<file path="src/rtl/uart_aes_frame_ctrl_if.sv">
// rtl/uart_aes_frame_ctrl_if.sv - UART byte stream in, AES key/block out, status flags
interface uart_aes_frame_ctrl_if;
  logic         Rx_DV_in;
  logic [7:0]   Rx_Byte_in;
  logic         Blk_Ready_in;
  logic         Clr_Err_in;
  logic [127:0] Key_out;
  logic         Key_Valid_out;
  logic [127:0] Blk_Data_out;
  logic         Blk_Valid_out;
  logic         Busy_out;
  logic         Err_Cmd_out;
  logic         Err_Timeout_out;
  logic         Overrun_out;

  modport slave (
    input  Rx_DV_in, Rx_Byte_in, Blk_Ready_in, Clr_Err_in,
    output Key_out, Key_Valid_out, Blk_Data_out, Blk_Valid_out,
           Busy_out, Err_Cmd_out, Err_Timeout_out, Overrun_out
  );

  modport master (
    output Rx_DV_in, Rx_Byte_in, Blk_Ready_in, Clr_Err_in,
    input  Key_out, Key_Valid_out, Blk_Data_out, Blk_Valid_out,
           Busy_out, Err_Cmd_out, Err_Timeout_out, Overrun_out
  );
endinterface

</file>
<file path="src/rtl/uart_aes_frame_ctrl.sv">
// rtl/uart_aes_frame_ctrl.sv - frames UART bytes into AES-128 key and plaintext blocks
module uart_aes_frame_ctrl #(
  parameter int          TIMEOUT_CLKS = 100000,
  parameter int          CNT_W        = 17,
  parameter logic [7:0]  CMD_KEY      = 8'hA5,
  parameter logic [7:0]  CMD_DATA     = 8'h5A
) (
  input  logic                    CLK,
  input  logic                    RST_N,
  uart_aes_frame_ctrl_if.slave    bus
);

  typedef enum logic [1:0] {
    IDLE        = 2'd0,
    RX_KEY      = 2'd1,
    RX_DATA     = 2'd2,
    WAIT_ACCEPT = 2'd3
  } state_t;

  localparam logic [CNT_W-1:0] TMO_LAST = CNT_W'(TIMEOUT_CLKS - 1);

  state_t             state_q, state_d;
  logic [3:0]         cnt_q, cnt_d;
  logic [CNT_W-1:0]   tmo_q, tmo_d;
  logic [127:0]       shift_q, shift_d;
  logic [127:0]       key_q, key_d;
  logic [127:0]       blk_q, blk_d;
  logic               key_vld_q, key_vld_d;
  logic               blk_vld_q, blk_vld_d;
  logic               err_cmd_q, err_cmd_d;
  logic               err_tmo_q, err_tmo_d;
  logic               ovr_q, ovr_d;
  logic [127:0]       shift_in;

  assign shift_in = {shift_q[119:0], bus.Rx_Byte_in};

  always_ff @(posedge CLK or negedge RST_N) begin
    if (!RST_N) begin
      state_q   <= IDLE;
      cnt_q     <= '0;
      tmo_q     <= '0;
      shift_q   <= '0;
      key_q     <= '0;
      blk_q     <= '0;
      key_vld_q <= 1'b0;
      blk_vld_q <= 1'b0;
      err_cmd_q <= 1'b0;
      err_tmo_q <= 1'b0;
      ovr_q     <= 1'b0;
    end else begin
      state_q   <= state_d;
      cnt_q     <= cnt_d;
      tmo_q     <= tmo_d;
      shift_q   <= shift_d;
      key_q     <= key_d;
      blk_q     <= blk_d;
      key_vld_q <= key_vld_d;
      blk_vld_q <= blk_vld_d;
      err_cmd_q <= err_cmd_d;
      err_tmo_q <= err_tmo_d;
      ovr_q     <= ovr_d;
    end
  end

  always_comb begin
    state_d   = state_q;
    cnt_d     = cnt_q;
    tmo_d     = tmo_q;
    shift_d   = shift_q;
    key_d     = key_q;
    blk_d     = blk_q;
    key_vld_d = key_vld_q;
    blk_vld_d = blk_vld_q;
    err_cmd_d = 1'b0;
    err_tmo_d = 1'b0;
    ovr_d     = ovr_q;

    // Clear first so that a drop in the same cycle overrides it.
    if (bus.Clr_Err_in) ovr_d = 1'b0;

    case (state_q)
      IDLE: begin
        tmo_d = '0;
        if (bus.Rx_DV_in) begin
          if (bus.Rx_Byte_in == CMD_KEY) begin
            state_d = RX_KEY;
            cnt_d   = '0;
          end else if (bus.Rx_Byte_in == CMD_DATA && key_vld_q) begin
            state_d = RX_DATA;
            cnt_d   = '0;
          end else begin
            err_cmd_d = 1'b1;
          end
        end
      end

      RX_KEY, RX_DATA: begin
        if (bus.Rx_DV_in) begin
          shift_d = shift_in;
          tmo_d   = '0;
          if (cnt_q == 4'd15) begin
            cnt_d = '0;
            if (state_q == RX_KEY) begin
              key_d     = shift_in;
              key_vld_d = 1'b1;
              state_d   = IDLE;
            end else begin
              blk_d     = shift_in;
              blk_vld_d = 1'b1;
              state_d   = WAIT_ACCEPT;
            end
          end else begin
            cnt_d = cnt_q + 4'd1;
          end
        end else if (tmo_q == TMO_LAST) begin
          // Abort leaves the committed key and block registers untouched.
          err_tmo_d = 1'b1;
          cnt_d     = '0;
          tmo_d     = '0;
          state_d   = IDLE;
        end else begin
          tmo_d = tmo_q + CNT_W'(1);
        end
      end

      WAIT_ACCEPT: begin
        if (bus.Rx_DV_in) ovr_d = 1'b1;
        if (blk_vld_q && bus.Blk_Ready_in) begin
          blk_vld_d = 1'b0;
          state_d   = IDLE;
        end
      end

      default: state_d = IDLE;
    endcase
  end

  assign bus.Key_out         = key_q;
  assign bus.Key_Valid_out   = key_vld_q;
  assign bus.Blk_Data_out    = blk_q;
  assign bus.Blk_Valid_out   = blk_vld_q;
  assign bus.Busy_out        = (state_q != IDLE);
  assign bus.Err_Cmd_out     = err_cmd_q;
  assign bus.Err_Timeout_out = err_tmo_q;
  assign bus.Overrun_out     = ovr_q;

endmodule

</file>
<file path="src/flat_wrapper.sv">
// flat-port wrapper written by rule: the top's interface ports become plain ports
module uart_aes_frame_ctrl_flat 
#(
  parameter int          TIMEOUT_CLKS = 100000,
  parameter int          CNT_W        = 17,
  parameter logic [7:0]  CMD_KEY      = 8'hA5,
  parameter logic [7:0]  CMD_DATA     = 8'h5A
)
  (CLK, RST_N, bus_Rx_DV_in, bus_Rx_Byte_in, bus_Blk_Ready_in, bus_Clr_Err_in, bus_Key_out, bus_Key_Valid_out, bus_Blk_Data_out, bus_Blk_Valid_out, bus_Busy_out, bus_Err_Cmd_out, bus_Err_Timeout_out, bus_Overrun_out);
  uart_aes_frame_ctrl_if bus_i ();
  input  logic CLK;
  input  logic RST_N;
  input wire logic [$bits(bus_i.Rx_DV_in)-1:0] bus_Rx_DV_in;
  input wire logic [$bits(bus_i.Rx_Byte_in)-1:0] bus_Rx_Byte_in;
  input wire logic [$bits(bus_i.Blk_Ready_in)-1:0] bus_Blk_Ready_in;
  input wire logic [$bits(bus_i.Clr_Err_in)-1:0] bus_Clr_Err_in;
  output wire logic [$bits(bus_i.Key_out)-1:0] bus_Key_out;
  output wire logic [$bits(bus_i.Key_Valid_out)-1:0] bus_Key_Valid_out;
  output wire logic [$bits(bus_i.Blk_Data_out)-1:0] bus_Blk_Data_out;
  output wire logic [$bits(bus_i.Blk_Valid_out)-1:0] bus_Blk_Valid_out;
  output wire logic [$bits(bus_i.Busy_out)-1:0] bus_Busy_out;
  output wire logic [$bits(bus_i.Err_Cmd_out)-1:0] bus_Err_Cmd_out;
  output wire logic [$bits(bus_i.Err_Timeout_out)-1:0] bus_Err_Timeout_out;
  output wire logic [$bits(bus_i.Overrun_out)-1:0] bus_Overrun_out;
  assign bus_i.Rx_DV_in = bus_Rx_DV_in;
  assign bus_i.Rx_Byte_in = bus_Rx_Byte_in;
  assign bus_i.Blk_Ready_in = bus_Blk_Ready_in;
  assign bus_i.Clr_Err_in = bus_Clr_Err_in;
  assign bus_Key_out = bus_i.Key_out;
  assign bus_Key_Valid_out = bus_i.Key_Valid_out;
  assign bus_Blk_Data_out = bus_i.Blk_Data_out;
  assign bus_Blk_Valid_out = bus_i.Blk_Valid_out;
  assign bus_Busy_out = bus_i.Busy_out;
  assign bus_Err_Cmd_out = bus_i.Err_Cmd_out;
  assign bus_Err_Timeout_out = bus_i.Err_Timeout_out;
  assign bus_Overrun_out = bus_i.Overrun_out;
  uart_aes_frame_ctrl #(.TIMEOUT_CLKS(TIMEOUT_CLKS), .CNT_W(CNT_W), .CMD_KEY(CMD_KEY), .CMD_DATA(CMD_DATA)) u_core (.CLK(CLK), .RST_N(RST_N), .bus(bus_i));
endmodule
</file>
<file path="config.mk">
export PLATFORM = ihp-sg13g2
export DESIGN_NAME = uart_aes_frame_ctrl_flat
export DESIGN_NICKNAME = d
export VERILOG_FILES = /design/src/rtl/uart_aes_frame_ctrl_if.sv /design/src/rtl/uart_aes_frame_ctrl.sv /design/src/flat_wrapper.sv
export SDC_FILE = /design/constraint.sdc
export NUM_CORES = 1
export LEC_CHECK = 0
export BUFFER_PORTS_ARGS = -buffer_cell sg13g2_buf_1
export CAP_MARGIN = 20
export CORE_ASPECT_RATIO = 0.5
export CORE_MARGIN = 35
export CORE_UTILIZATION = 45
export DETAILED_ROUTE_END_ITERATION = 8
export PLACE_DENSITY = 0.71
export SLEW_MARGIN = 10
export SYNTH_ARGS = -nofsm -noshare
export SYNTH_HDL_FRONTEND = slang
export SYNTH_SLANG_ARGS = --single-unit
</file>
<file path="constraint.sdc">
create_clock -name CLK -period 1.4 [get_ports CLK]
set_clock_uncertainty 0.1 [all_clocks]
set_input_delay 0.28 -clock CLK [delete_from_list [all_inputs] [get_ports CLK]]
set_output_delay 0.28 -clock CLK [all_outputs]
set_load 0.01 [all_outputs]
</file>
Word level (Yosys, flattened, before mapping)
Cells that the tools add are included.
- output and inout port bits: 262
- register bits after elaboration: 404
- bits of input ports: 13
- equality and inequality tests: 15
- muxes and demuxes: 34
- add/sub/neg operators: 2
- bitwise gates (word level): 1
- reduce and logical (&&, ||, !) cells: 13
- operator list (kind ; count):
    17-bit 2-to-1 mux ; 2
    17-bit one-hot mux with 2 select lines ; 1
    4-bit 2-to-1 mux ; 6
    17-bit by 1-bit adder with 17-bit output, second input constant ; 1
    17-bit == test, second input constant ; 1
    2-bit 2-to-1 mux ; 8
    1-bit 2-to-1 mux ; 14
    4-bit AND reduction ; 3
    5-bit AND reduction ; 2
    8-bit by 7-bit == test with 1-bit output, second input constant ; 1
    8-bit == test, second input constant ; 1
    4-bit one-hot mux with 2 select lines ; 1
    2-bit inequality test, second input constant ; 3
    3-bit by 2-bit inequality test with 1-bit output, second input constant ; 2
    2-bit one-hot mux with 3 select lines ; 1
    2-bit nonzero test ; 3
    4-bit by 1-bit adder with 4-bit output, second input constant ; 1
    2-bit == test, second input constant ; 2
    4-bit == test, second input constant ; 1
    2-bit by 1-bit inequality test with 1-bit output, second input constant ; 2
    3-bit by 1-bit inequality test with 1-bit output, second input constant ; 1
    2-bit by 1-bit == test with 1-bit output, second input constant ; 1
    1-bit logical AND ; 2
    2-bit zero test ; 1
    other kinds (4) ; 4

Logic depth before layout (Yosys ltp)
Gate-level depths: netlist of the first run.
- word-level depth: 6
- mapped depth: 8

Least setup slack after synthesis of the first run
OpenSTA, ideal clock, no wires.
- path type: input to register
- start: input bus_Rx_DV_in
- end: register u_core.blk_q[22] (netlist: u_core.bus.Blk_Data_out[22])
- slack: 0.038 ns
- buffers on the path: 4
- stages: 7
- arrival: 1.140 ns
- path through: buf_2 -> nor2b_2 -> and4_1 -> buf_2 -> buf_8 -> buf_4 -> mux2_1
- longest elaborated chain between the ends: 1
- RTL lines (item ; line ; text):
    start: declaration ; flat_wrapper.sv:13 ; input wire logic [$bits(bus_i.Rx_DV_in)-1:0] bus_Rx_DV_in;
    4-bit AND reduction (no line) ; - ;
    end signal: assignment ; uart_aes_frame_ctrl.sv:56 ; blk_q <= blk_d;
    end: declaration ; uart_aes_frame_ctrl.sv:27 ; logic [127:0] blk_q, blk_d;
No other way between the ends.
A chain may end at the register's enable or synchronous reset.

Worst setup path in the final report of the first run
- start: register u_core.tmo_q[11]
- end: register u_core.tmo_q[15]
- longest elaborated chain between the ends: 4
- elaborated cells between the ends (all ways): 5
- classes of those cells: 1 x add/sub; 1 x eq/ne; 3 x mux
- RTL lines (item ; line ; text):
    start: declaration ; uart_aes_frame_ctrl.sv:24 ; logic [CNT_W-1:0] tmo_q, tmo_d;
    start signal: assignment ; uart_aes_frame_ctrl.sv:53 ; tmo_q <= tmo_d;
    17-bit by 1-bit adder with 17-bit output / 17-bit == test (equally long branches) ; uart_aes_frame_ctrl.sv:122, uart_aes_frame_ctrl.sv:115 ;
    17-bit 2-to-1 mux * ; uart_aes_frame_ctrl.sv:115 ; end else if (tmo_q == TMO_LAST) begin
    17-bit 2-to-1 mux * ; uart_aes_frame_ctrl.sv:98 ; if (bus.Rx_DV_in) begin
    17-bit one-hot mux with 2 select lines * ; uart_aes_frame_ctrl.sv:81 ; case (state_q)
Mark *: on every way between the ends. The rest lies on a longest branch, timed or not.

==> impl_metrics.tcl, run 1 <==
set metrics [dict create \
    ys.flop_type "dfrbpq_1" \
    worst_ir_drop_vdd_uv 9070 \
    maxCapViolCount 0 \
    antenna_found_initial 0 \
    syn_nets 1009 \
    setup_viol 0 \
    cts_hold_buf 0 \
    grt_pass1_vias 10300 \
    antenna_cells 0 \
    clk_latency_ps 280 \
    drv_slew 0 \
    rows 46 \
    cts_tree "built" \
    route.detailed.drc 0 \
    min_to "u_core.bus.Blk_Valid_out$_DFFE_PN0P_" \
    hold_path_startpoint "bus_Blk_Ready_in" \
    critPathBufInv 1 \
    crit_slowest_cell "or4_1" \
    max_freq_mhz 742 \
    io_buffers 274 \
    syn_to_final_growth_pct 23.8 \
    path_clk_slew_ps 20 \
    place_area_um2 32600 \
    fp.dieH_um 249 \
    cts_htree_levels 3 \
    rsz0062_at_grt "yes" \
    firstDrtPassIters 4 \
    ant_nets 0 \
    synthCells 996 \
    synth.most_common_cell "dfrbpq_1" \
    cts_root_buffer "buf_16" \
    ys_seq_area_share_pct 68.6 \
    worst_pin_slew_ps 261 \
    r2r_setup_slack_ps 50 \
    num_vias 9606 \
    synth_commonest_cells "404 x dfrbpq_1, 376 x mux2_1, 30 x buf_2" \
    finalSetupTns_ps 0 \
    grt_max_degree 9 \
    wl_um 61300 \
    multiInputGateArea_um2 8220 \
    max_stage_delay_ps 220 \
    pin_count 275 \
    core_area_um2 62300 \
    final_util_pct 57.4 \
    final.fill_count 2921 \
    avgRoutedWirePerCell_um 41.7 \
    post-route-period-util_pct 96.3 \
    worstPathMaxFanout 8 \
    end_kind "flop" \
    numClockSinks 404 \
    period_needed_ps 1350 \
    synth_largest_area_cell "dfrbpq_1" \
    yosysUniqueCellTypes 33 \
    grt_use_total_pct 7.25 \
    fanout_violations 0 \
    cts_made_buffers 60 \
    holdWs_ps 83.4 \
    rr_startpoint "u_core.tmo_q[11]$_DFFE_PN0P_" \
    ys_top_cells_by_area "dfrbpq_1 69%, mux2_1 24%, buf_4 1.0%, buf_2 0.94%, o21ai_1 0.69%" \
    r2r-end "u_core.tmo_q[15]$_DFFE_PN0P_" \
    power.density_nw_per_um2 755 \
    worst_slack_ps 52.3 \
    reg2regPathDepth 6 \
    dp_hpwl_um 48200 \
    cp_top_family "simple AND/OR/NAND/NOR gates" \
    fp.dieW_um 428 \
    yosysWarnings 1 \
    vias_per_cell 6.53 \
    grt_pass1_wl_um 88500 \
    relSlewSlack_pct 89.6 \
    crit_arrival_ps 1410 \
    leakage_nw 1970 \
    final_layout_size_suffix_gt1_share_pct 13.6 \
    status "completed" \
    path_common_cell "a21o_1" \
    cp.required_ps 1460 \
    ctsLongestPathBuffers 3 \
    taps 0 \
    hp-class "input port to flop" \
    start_util_pct 46.4 \
    nets 1479 \
    critical_path_class "flop to flop" \
    netlist_area_um2 28900 \
    ys_ff_latch 404 \
    final_area_um2 35700 \
    overflow 0 \
    cp_cell_sequence "or4_1 -> nor4_2 -> a21oi_2 -> buf_1 -> a21o_1 -> a21o_1" \
    final-hold-violation-count 0 \
    whs_path_depth 2 \
    synth_top_area_share_pct 68.6 \
    drt_iter0_drc 564 \
    die_area_um2 107000 \
    avgSynthCellArea_um2 29.0 \
    dp_slack_ps -91.0 \
    routabilityCongestion 0.470 \
    cp-start-kind "flop" \
    ff_latch_area_um2 19800 \
]
==> routing by layer <==
metal	GRT usage, %	wire length [µm]	vias to the layer above	part of all wire (%)
Metal5	0	1	-	0.0016
Metal2	20.8	39200	4675	64
Metal4	0.180	953	2	1.6
Metal1	-	-	4810	-
Metal3	9.24	21100	119	34
==> where the power goes <==
part / switching [mW] / internal [mW]
clock: 3.35 / 6.75
sequential: 0.204 / 16.0
combinational: 0.322 / 0.344
==> sequential cells by signal, summed over array words and instances (netlist names) <==
signal / count
u_core.bus.Blk_Data_out: 128
u_core.bus.Key_out: 128
u_core.shift_q: 120
u_core.tmo_q: 17
u_core.cnt_q: 4
u_core.state_q: 2
u_core.bus.Blk_Valid_out: 1
u_core.bus.Err_Cmd_out: 1
u_core.bus.Err_Timeout_out: 1
u_core.bus.Key_Valid_out: 1
u_core.bus.Overrun_out: 1
==> cell families (layout without fill, tap and decap cells) <==
| kind of cell | count (synthesis) | count (layout) | synth area share [%] |
|---|---|---|---|
| DFF | 404 | 404 | 68.6 |
| and+or+nand+nor | 90 | 90 | 3.04 |
| AOI/OAI and AO/OA | 50 | 50 | 1.67 |
| xor gates and xnor gates | 2 | 2 | 0.101 |
| buffers and inverters | 74 | 548 | 3.00 |
| muxes | 376 | 376 | 23.6 |
==> worst reg2reg max path, stage delays in order (launching register included) <==
cell      delay (ps)
dfrbpq_2         200
or4_1            220
nor4_2           200
a21oi_2          180
buf_1            110
a21o_1           110
a21o_1           110
==> final cells by class <==
class                      instances  area share, %
sequential                       404           55.4
timing repair buffer             470           13.1
multi-input combinational        518           23.0
inverter                          12          0.183
clock inverter                     1         0.0305
clock buffer                      65           8.25
==> how the worst max path moves through the flow <==
stage	from	endpoint	slack, ps	depth (start not counted)
floorplan	bus_Rx_DV_in	u_core.bus.Blk_Data_out[22]$_DFFE_PN0P_	40	7
global placement	bus_Rx_DV_in	u_core.bus.Blk_Data_out[67]$_DFFE_PN0P_	-30	6
detailed placement	bus_Rx_Byte_in[2]	u_core.state_q[0]$_DFFE_PN0P_	-90	7
CTS	u_core.cnt_q[2]$_DFFE_PN0P_	u_core.bus.Key_out[49]$_DFFE_PN0P_	8	7
global route	u_core.state_q[0]$_DFFE_PN0P_	u_core.shift_q[27]$_DFFE_PN0P_	-6	5
finish	u_core.tmo_q[11]$_DFFE_PN0P_	u_core.tmo_q[15]$_DFFE_PN0P_	50	6
==> cells in the final DEF (no fill, tap or decap), drive strengths merged <==
cell,synthesis,routed
and3,3,3
nand2b,5,5
o21ai,22,22
a22oi,2,2
and2,6,6
nor3,9,9
nor2,9,9
dfrbpq,404,404
and4,2,2
nand2,20,20
mux2,376,376
nor2b,5,5
inv,12,13
or4,1,1
nand3,9,9
xor2,1,1
nor4,5,5
buf,62,535
a21oi,22,22
or2,4,4
xnor2,1,1
a21o,4,4
nand4,11,11
or3,1,1
==> stage by stage <==
stage | std cells | total power [mW]
6_report | 1470 | 27.0
5_1_grt | 1470 | 27.5
4_1_cts | 1462 | 27.1
3_5_place_dp | 1394 | 17.0
3_3_place_gp | 1394 | 17.0
2_1_floorplan | 996 | 16.5
==> what timing repair did <==
item,in CTS,in global routing
pin swaps,2,6
resized for setup,2,15
setup buffers,2,8
setup endpoints to repair,14,90
No activity file was read; power rests on OpenSTA's default activity.
==> inputs of run 2 (changes only) <==
--- a/config.mk
+++ b/config.mk
@@ -12,6 +12,7 @@
 export CORE_UTILIZATION = 45
 export DETAILED_ROUTE_END_ITERATION = 8
 export PLACE_DENSITY = 0.71
+export SETUP_SLACK_MARGIN = 0.4
 export SLEW_MARGIN = 10
 export SYNTH_ARGS = -nofsm -noshare
 export SYNTH_HDL_FRONTEND = slang
==> run 2 against run 1 <==
Compared with the run above: cell count grew 7.4%; clock-buffer cell count is the same; sequential power about the same; via count grew 6.4%; wire length is 10% higher; first-iteration DRC count rose by 17%; die area unchanged; clock power about the same.
==> impl_metrics.tcl, run 2 (synthesis gave the netlist of run 1 again) <==
set metrics [dict create \
    most-common-layout-cells "376 x mux2_1, 244 x dfrbpq_1, 232 x buf_1" \
    ant_nets 0 \
    layout_commonest_cell "mux2_1" \
    rows 46 \
    fp.dieH_um 249 \
    start_util_pct 46.4 \
    crit_slowest_cell "and4_2" \
    use_metal4_pct 0.0706 \
    critical_path_class "flop to flop" \
    p_sw_share_pct 14.7 \
    io_buffers 274 \
    cts_root_buffer "buf_16" \
    worst_ir_drop_vdd_uv 10100 \
    hp-class "input port to flop" \
    die_area_um2 107000 \
    maxCapViolCount 0 \
    dp_hpwl_um 48500 \
    worst_pin_slew_ps 308 \
    cp_cell_sequence "and3_2 -> buf_1 -> and4_2 -> buf_8 -> buf_16 -> buf_16 -> mux2_1" \
    final_layout_size_suffix_gt1_share_pct 38.9 \
    drv_slew 0 \
    power.density_nw_per_um2 662 \
    core_area_um2 62300 \
    final_area_um2 41200 \
    clock_power_share_pct 37.3 \
    worst_slack_ps 37.4 \
    grt_pass1_wl_um 92900 \
    wl_um 67500 \
    fanout_violations 0 \
    overflow 0 \
    relSlewSlack_pct 87.7 \
    place_area_um2 32300 \
    worstPathMaxFanout 8 \
    power.switching_mw 4.01 \
    metal3_usage_pct 9.89 \
    grt_pass1_vias 10800 \
    drt_iter0_drc 659 \
    power_frac_comb_pct 3.1 \
    ctsLongestPathBuffers 3 \
    vias_per_cell 6.47 \
    cts_made_buffers 60 \
    period_needed_ps 1360 \
    path_clk_slew_ps 30 \
    pin_count 275 \
    final-hold-violation-count 0 \
    cp.required_ps 1460 \
    max_freq_mhz 734 \
    setup_viol 0 \
    grt.busiest_layer "Metal2" \
    p_int_mw 23.2 \
    fp.dieW_um 428 \
    routabilityCongestion 0.493 \
    rsz0062_at_grt "yes" \
    num_vias 10200 \
    seq_power_share_pct 59.6 \
    clk_latency_ps 280 \
    path_common_cell "buf_16" \
    post-route-period-util_pct 97.3 \
    dp_slack_ps -218 \
    cp-start-kind "flop" \
    antenna_cells 0 \
    nets 1588 \
    syn_to_final_growth_pct 42.6 \
    crit_arrival_ps 1420 \
    numClockSinks 404 \
    grt_use_metal2_pct 21.9 \
    avgRoutedWirePerCell_um 42.7 \
    antenna_found_initial 0 \
    final.fill_count 2405 \
    grt_max_degree 9 \
    max_stage_delay_ps 240 \
    taps 0 \
    finalSetupTns_ps 0 \
    firstDrtPassIters 4 \
    cts_htree_levels 3 \
    cts_tree "built" \
    status "completed" \
    end_kind "flop" \
    route.detailed.drc 0 \
    grt_use_total_pct 7.64 \
    leakage_nw 1840 \
]
-- run 2: cell type report --
| cell class | count | area (µm²) | share of cell area (%) |
|---|---|---|---|
| Multi-Input combinational cell | 518 | 8370 | 20.3 |
| Clock buffer | 65 | 2950 | 7.16 |
| Clock inverter | 1 | 10.9 | 0.0264 |
| Timing Repair Buffer | 579 | 9700 | 23.6 |
| Inverter | 12 | 65.3 | 0.159 |
| Sequential cell | 404 | 20100 | 48.8 |
-- run 2: what timing repair did --
item                       CTS  global route
gates resized for setup    267           411
setup endpoints to repair  605           662
pin swaps                   32            18
setup buffers               72            48
hold buffers                 0             0
-- run 2: path summary, 6_finish.rpt --
path / depth (start not counted) / from / endpoint / slack (ps)
setup / recovery: 7 / u_core.cnt_q[2]$_DFFE_PN0P_ / u_core.bus.Blk_Data_out[87]$_DFFE_PN0P_ / 40
hold / removal: 2 / bus_Blk_Ready_in / u_core.bus.Blk_Valid_out$_DFFE_PN0P_ / 50
setup reg to reg: 7 / u_core.cnt_q[2]$_DFFE_PN0P_ / u_core.bus.Blk_Data_out[87]$_DFFE_PN0P_ / 40
hold reg to reg: 1 / u_core.tmo_q[4]$_DFFE_PN0P_ / u_core.tmo_q[4]$_DFFE_PN0P_ / 200
max in group asynchronous: 6 / RST_N / u_core.bus.Blk_Data_out[72]$_DFFE_PN0P_ / 410
min in group asynchronous: 2 / RST_N / u_core.shift_q[107]$_DFFE_PN0P_ / 250
-- run 2: worst max-delay path, delay by kind of cell, from the launching register on --
| kind | cells | cell delay [ps] |
|---|---|---|
| DFF | 1 | 180 |
| buffers and inverters | 4 | 380 |
| muxes | 1 | 160 |
| and+or+nand+nor | 2 | 400 |
-- run 2: power by group through the flow --
stage	combinational, mW	clock, mW	sequential, mW
final	0.841	10.2	16.3
after global routing	0.903	10.6	16.3
after CTS	0.777	10.2	16.2
after detailed placement	0.625	0	16.4
after global placement	0.597	0	16.4
after floorplan	0.367	0	16.3
-- run 2: layer usage --
layer | wire length, µm | vias up
Metal5 | 2 | -
Metal4 | 1140 | 2
Metal3 | 23100 | 153
Metal2 | 43300 | 5009
Metal1 | - | 5053
-- run 2: metrics by stage --
stage	total power, mW	utilization (%)	hold WS (ps)	cells
after detailed placement	17.0	51.9	185	1393
after CTS	27.2	61.6	13.1	1531
final	27.3	66.1	49.6	1579
after floorplan	16.6	-	160	996
after global placement	17.0	51.9	172	1389
after global routing	27.8	66.1	28.6	1579
==> inputs of run 3 (changes only) <==
--- a/config.mk
+++ b/config.mk
@@ -11,6 +11,7 @@
 export CORE_MARGIN = 35
 export CORE_UTILIZATION = 45
 export DETAILED_ROUTE_END_ITERATION = 8
+export HOLD_SLACK_MARGIN = 0.15
 export PLACE_DENSITY = 0.71
 export SETUP_SLACK_MARGIN = 0.4
 export SLEW_MARGIN = 10
==> run 3 against run 2 <==
Compared with the run above: design area grew 0.35%; sequential power is essentially flat; cell count grew 0.51%; wire length grew 0.16%; critical path depth is the same; die area is the same; non-clock buffer count grew 8; largest cell class unchanged; register-to-register slack is essentially flat; power is essentially flat; via count shrank 0.46%.
==> impl_metrics.tcl, run 3 (synthesis gave the netlist of run 1 again) <==
set metrics [dict create \
    setup_viol 0 \
    ctsLongestPathBuffers 3 \
    leakage_nw 1840 \
    grt_pass1_wl_um 93100 \
    grt_max_degree 9 \
    holdWs_ps 205 \
    max_stage_delay_ps 240 \
    place_area_um2 32300 \
    final_util_pct 66.4 \
    syn_to_final_growth_pct 43.1 \
    core_area_um2 62300 \
    cp_top_family "simple AND/OR/NAND/NOR gates" \
    die_area_um2 107000 \
    end_kind "flop" \
    grt_pass1_vias 10800 \
    cts_tree "built" \
    dr.max_layer_used "Metal5" \
    crit_slowest_cell "and4_2" \
    rows 46 \
    rr_startpoint "u_core.cnt_q[2]$_DFFE_PN0P_" \
    route.detailed.drc 0 \
    start_util_pct 46.4 \
    num_vias 10200 \
    design_power_total_mw 27.3 \
    nets 1596 \
    overflow 0 \
    worstPathMaxFanout 6 \
    grt_use_total_pct 7.65 \
    avgRoutedWirePerCell_um 42.6 \
    route.metal3.wl_um 23100 \
    cts_made_buffers 60 \
    relSlewSlack_pct 87.5 \
    wirelength_metal2_um 43500 \
    hold_path_startpoint "u_core.tmo_q[4]$_DFFE_PN0P_" \
    final.fill_count 2396 \
    post-route-period-util_pct 97.5 \
    wl_um 67600 \
    critPathBufInv 4 \
    dp_hpwl_um 48500 \
    antenna_cells 0 \
    worst_pin_slew_ps 313 \
    placed_cells 1393 \
    cp_cell_sequence "and3_2 -> buf_1 -> and4_2 -> buf_8 -> buf_16 -> buf_16 -> mux2_1" \
    maxCapViolCount 0 \
    startpoint "u_core.cnt_q[2]$_DFFE_PN0P_" \
    firstDrtPassIters 4 \
    path_common_cell "buf_16" \
    cts_root_buffer "buf_16" \
    vias_per_cell 6.41 \
    numClockSinks 404 \
    cp.required_ps 1450 \
    final_cells 1587 \
    layout_commonest_cell "mux2_1" \
    ant_nets 0 \
    drt_iter0_drc 659 \
    routabilityCongestion 0.493 \
    fanout_violations 0 \
    fp.dieH_um 249 \
    final_area_um2 41300 \
    fp.dieW_um 428 \
    hp-class "flop to flop" \
    taps 0 \
    final_layout_size_suffix_gt1_share_pct 38.8 \
    critical_path_class "flop to flop" \
    cts_htree_levels 3 \
    io_buffers 274 \
    path_clk_slew_ps 20 \
    drv_slew 0 \
    max_freq_mhz 732 \
    clk_latency_ps 280 \
    worst_ir_drop_vdd_uv 9960 \
    pin_count 275 \
    route.metal4.wl_um 986 \
    final-hold-violation-count 0 \
    most-common-layout-cells "376 x mux2_1, 244 x dfrbpq_1, 232 x buf_1" \
    crit_arrival_ps 1420 \
    rsz0062_at_grt "yes" \
    antenna_found_initial 0 \
    period_needed_ps 1370 \
    cp-start-kind "flop" \
    status "completed" \
    power.density_nw_per_um2 660 \
]
run 3: final cells by class:
type | count | area [µm²] | area share (%)
multi-input cells | 518 | 8370 | 20.3
clock buffers | 65 | 2950 | 7.13
flip-flops and latches | 404 | 20100 | 48.6
inverters | 12 | 65.3 | 0.158
repair buffers | 587 | 9850 | 23.8
clock inverters | 1 | 10.9 | 0.0263
run 3: what timing repair did:
item                                   4_1_cts  5_1_grt
cloned                                       0        0
pin swaps                                   32       18
setup endpoints to repair                  605      662
hold buffers                                 8        0
resized for setup                          267      412
endpoints found under the hold margin        7        0
setup buffers                               72       48
run 3: report_power, final:
part,switching (mW),internal (mW)
Combinational,0.376,0.479
Clock,3.40,6.75
Sequential,0.219,16.0
Total,4.00,23.3
run 3: through the flow:
step | setup TNS [ps] | setup slack [ps]
after floorplan | 0 | 151
after global placement | -270 | -20.9
after detailed placement | -6060 | -218
after CTS | 0 | 93.2
after global routing | -702 | -24.6
final | 0 | 34.7
run 3: final timing paths:
check	endpoint	slack, ps	depth (start not counted)
max in group asynchronous	u_core.bus.Blk_Data_out[72]$_DFFE_PN0P_	410	6
max	u_core.bus.Blk_Data_out[51]$_DFFE_PN0P_	30	7
min in group asynchronous	u_core.shift_q[107]$_DFFE_PN0P_	250	2
max reg2reg	u_core.bus.Blk_Data_out[51]$_DFFE_PN0P_	30	7
min reg2reg	u_core.tmo_q[4]$_DFFE_PN0P_	200	1
min	u_core.tmo_q[4]$_DFFE_PN0P_	200	1
run 3: per-layer routing:
layer | vias to the layer above | track usage (%)
Metal1 | 5064 | -
Metal4 | 3 | 0.0706
Metal3 | 141 | 9.91
Metal2 | 4962 | 21.9
Metal5 | - | 0
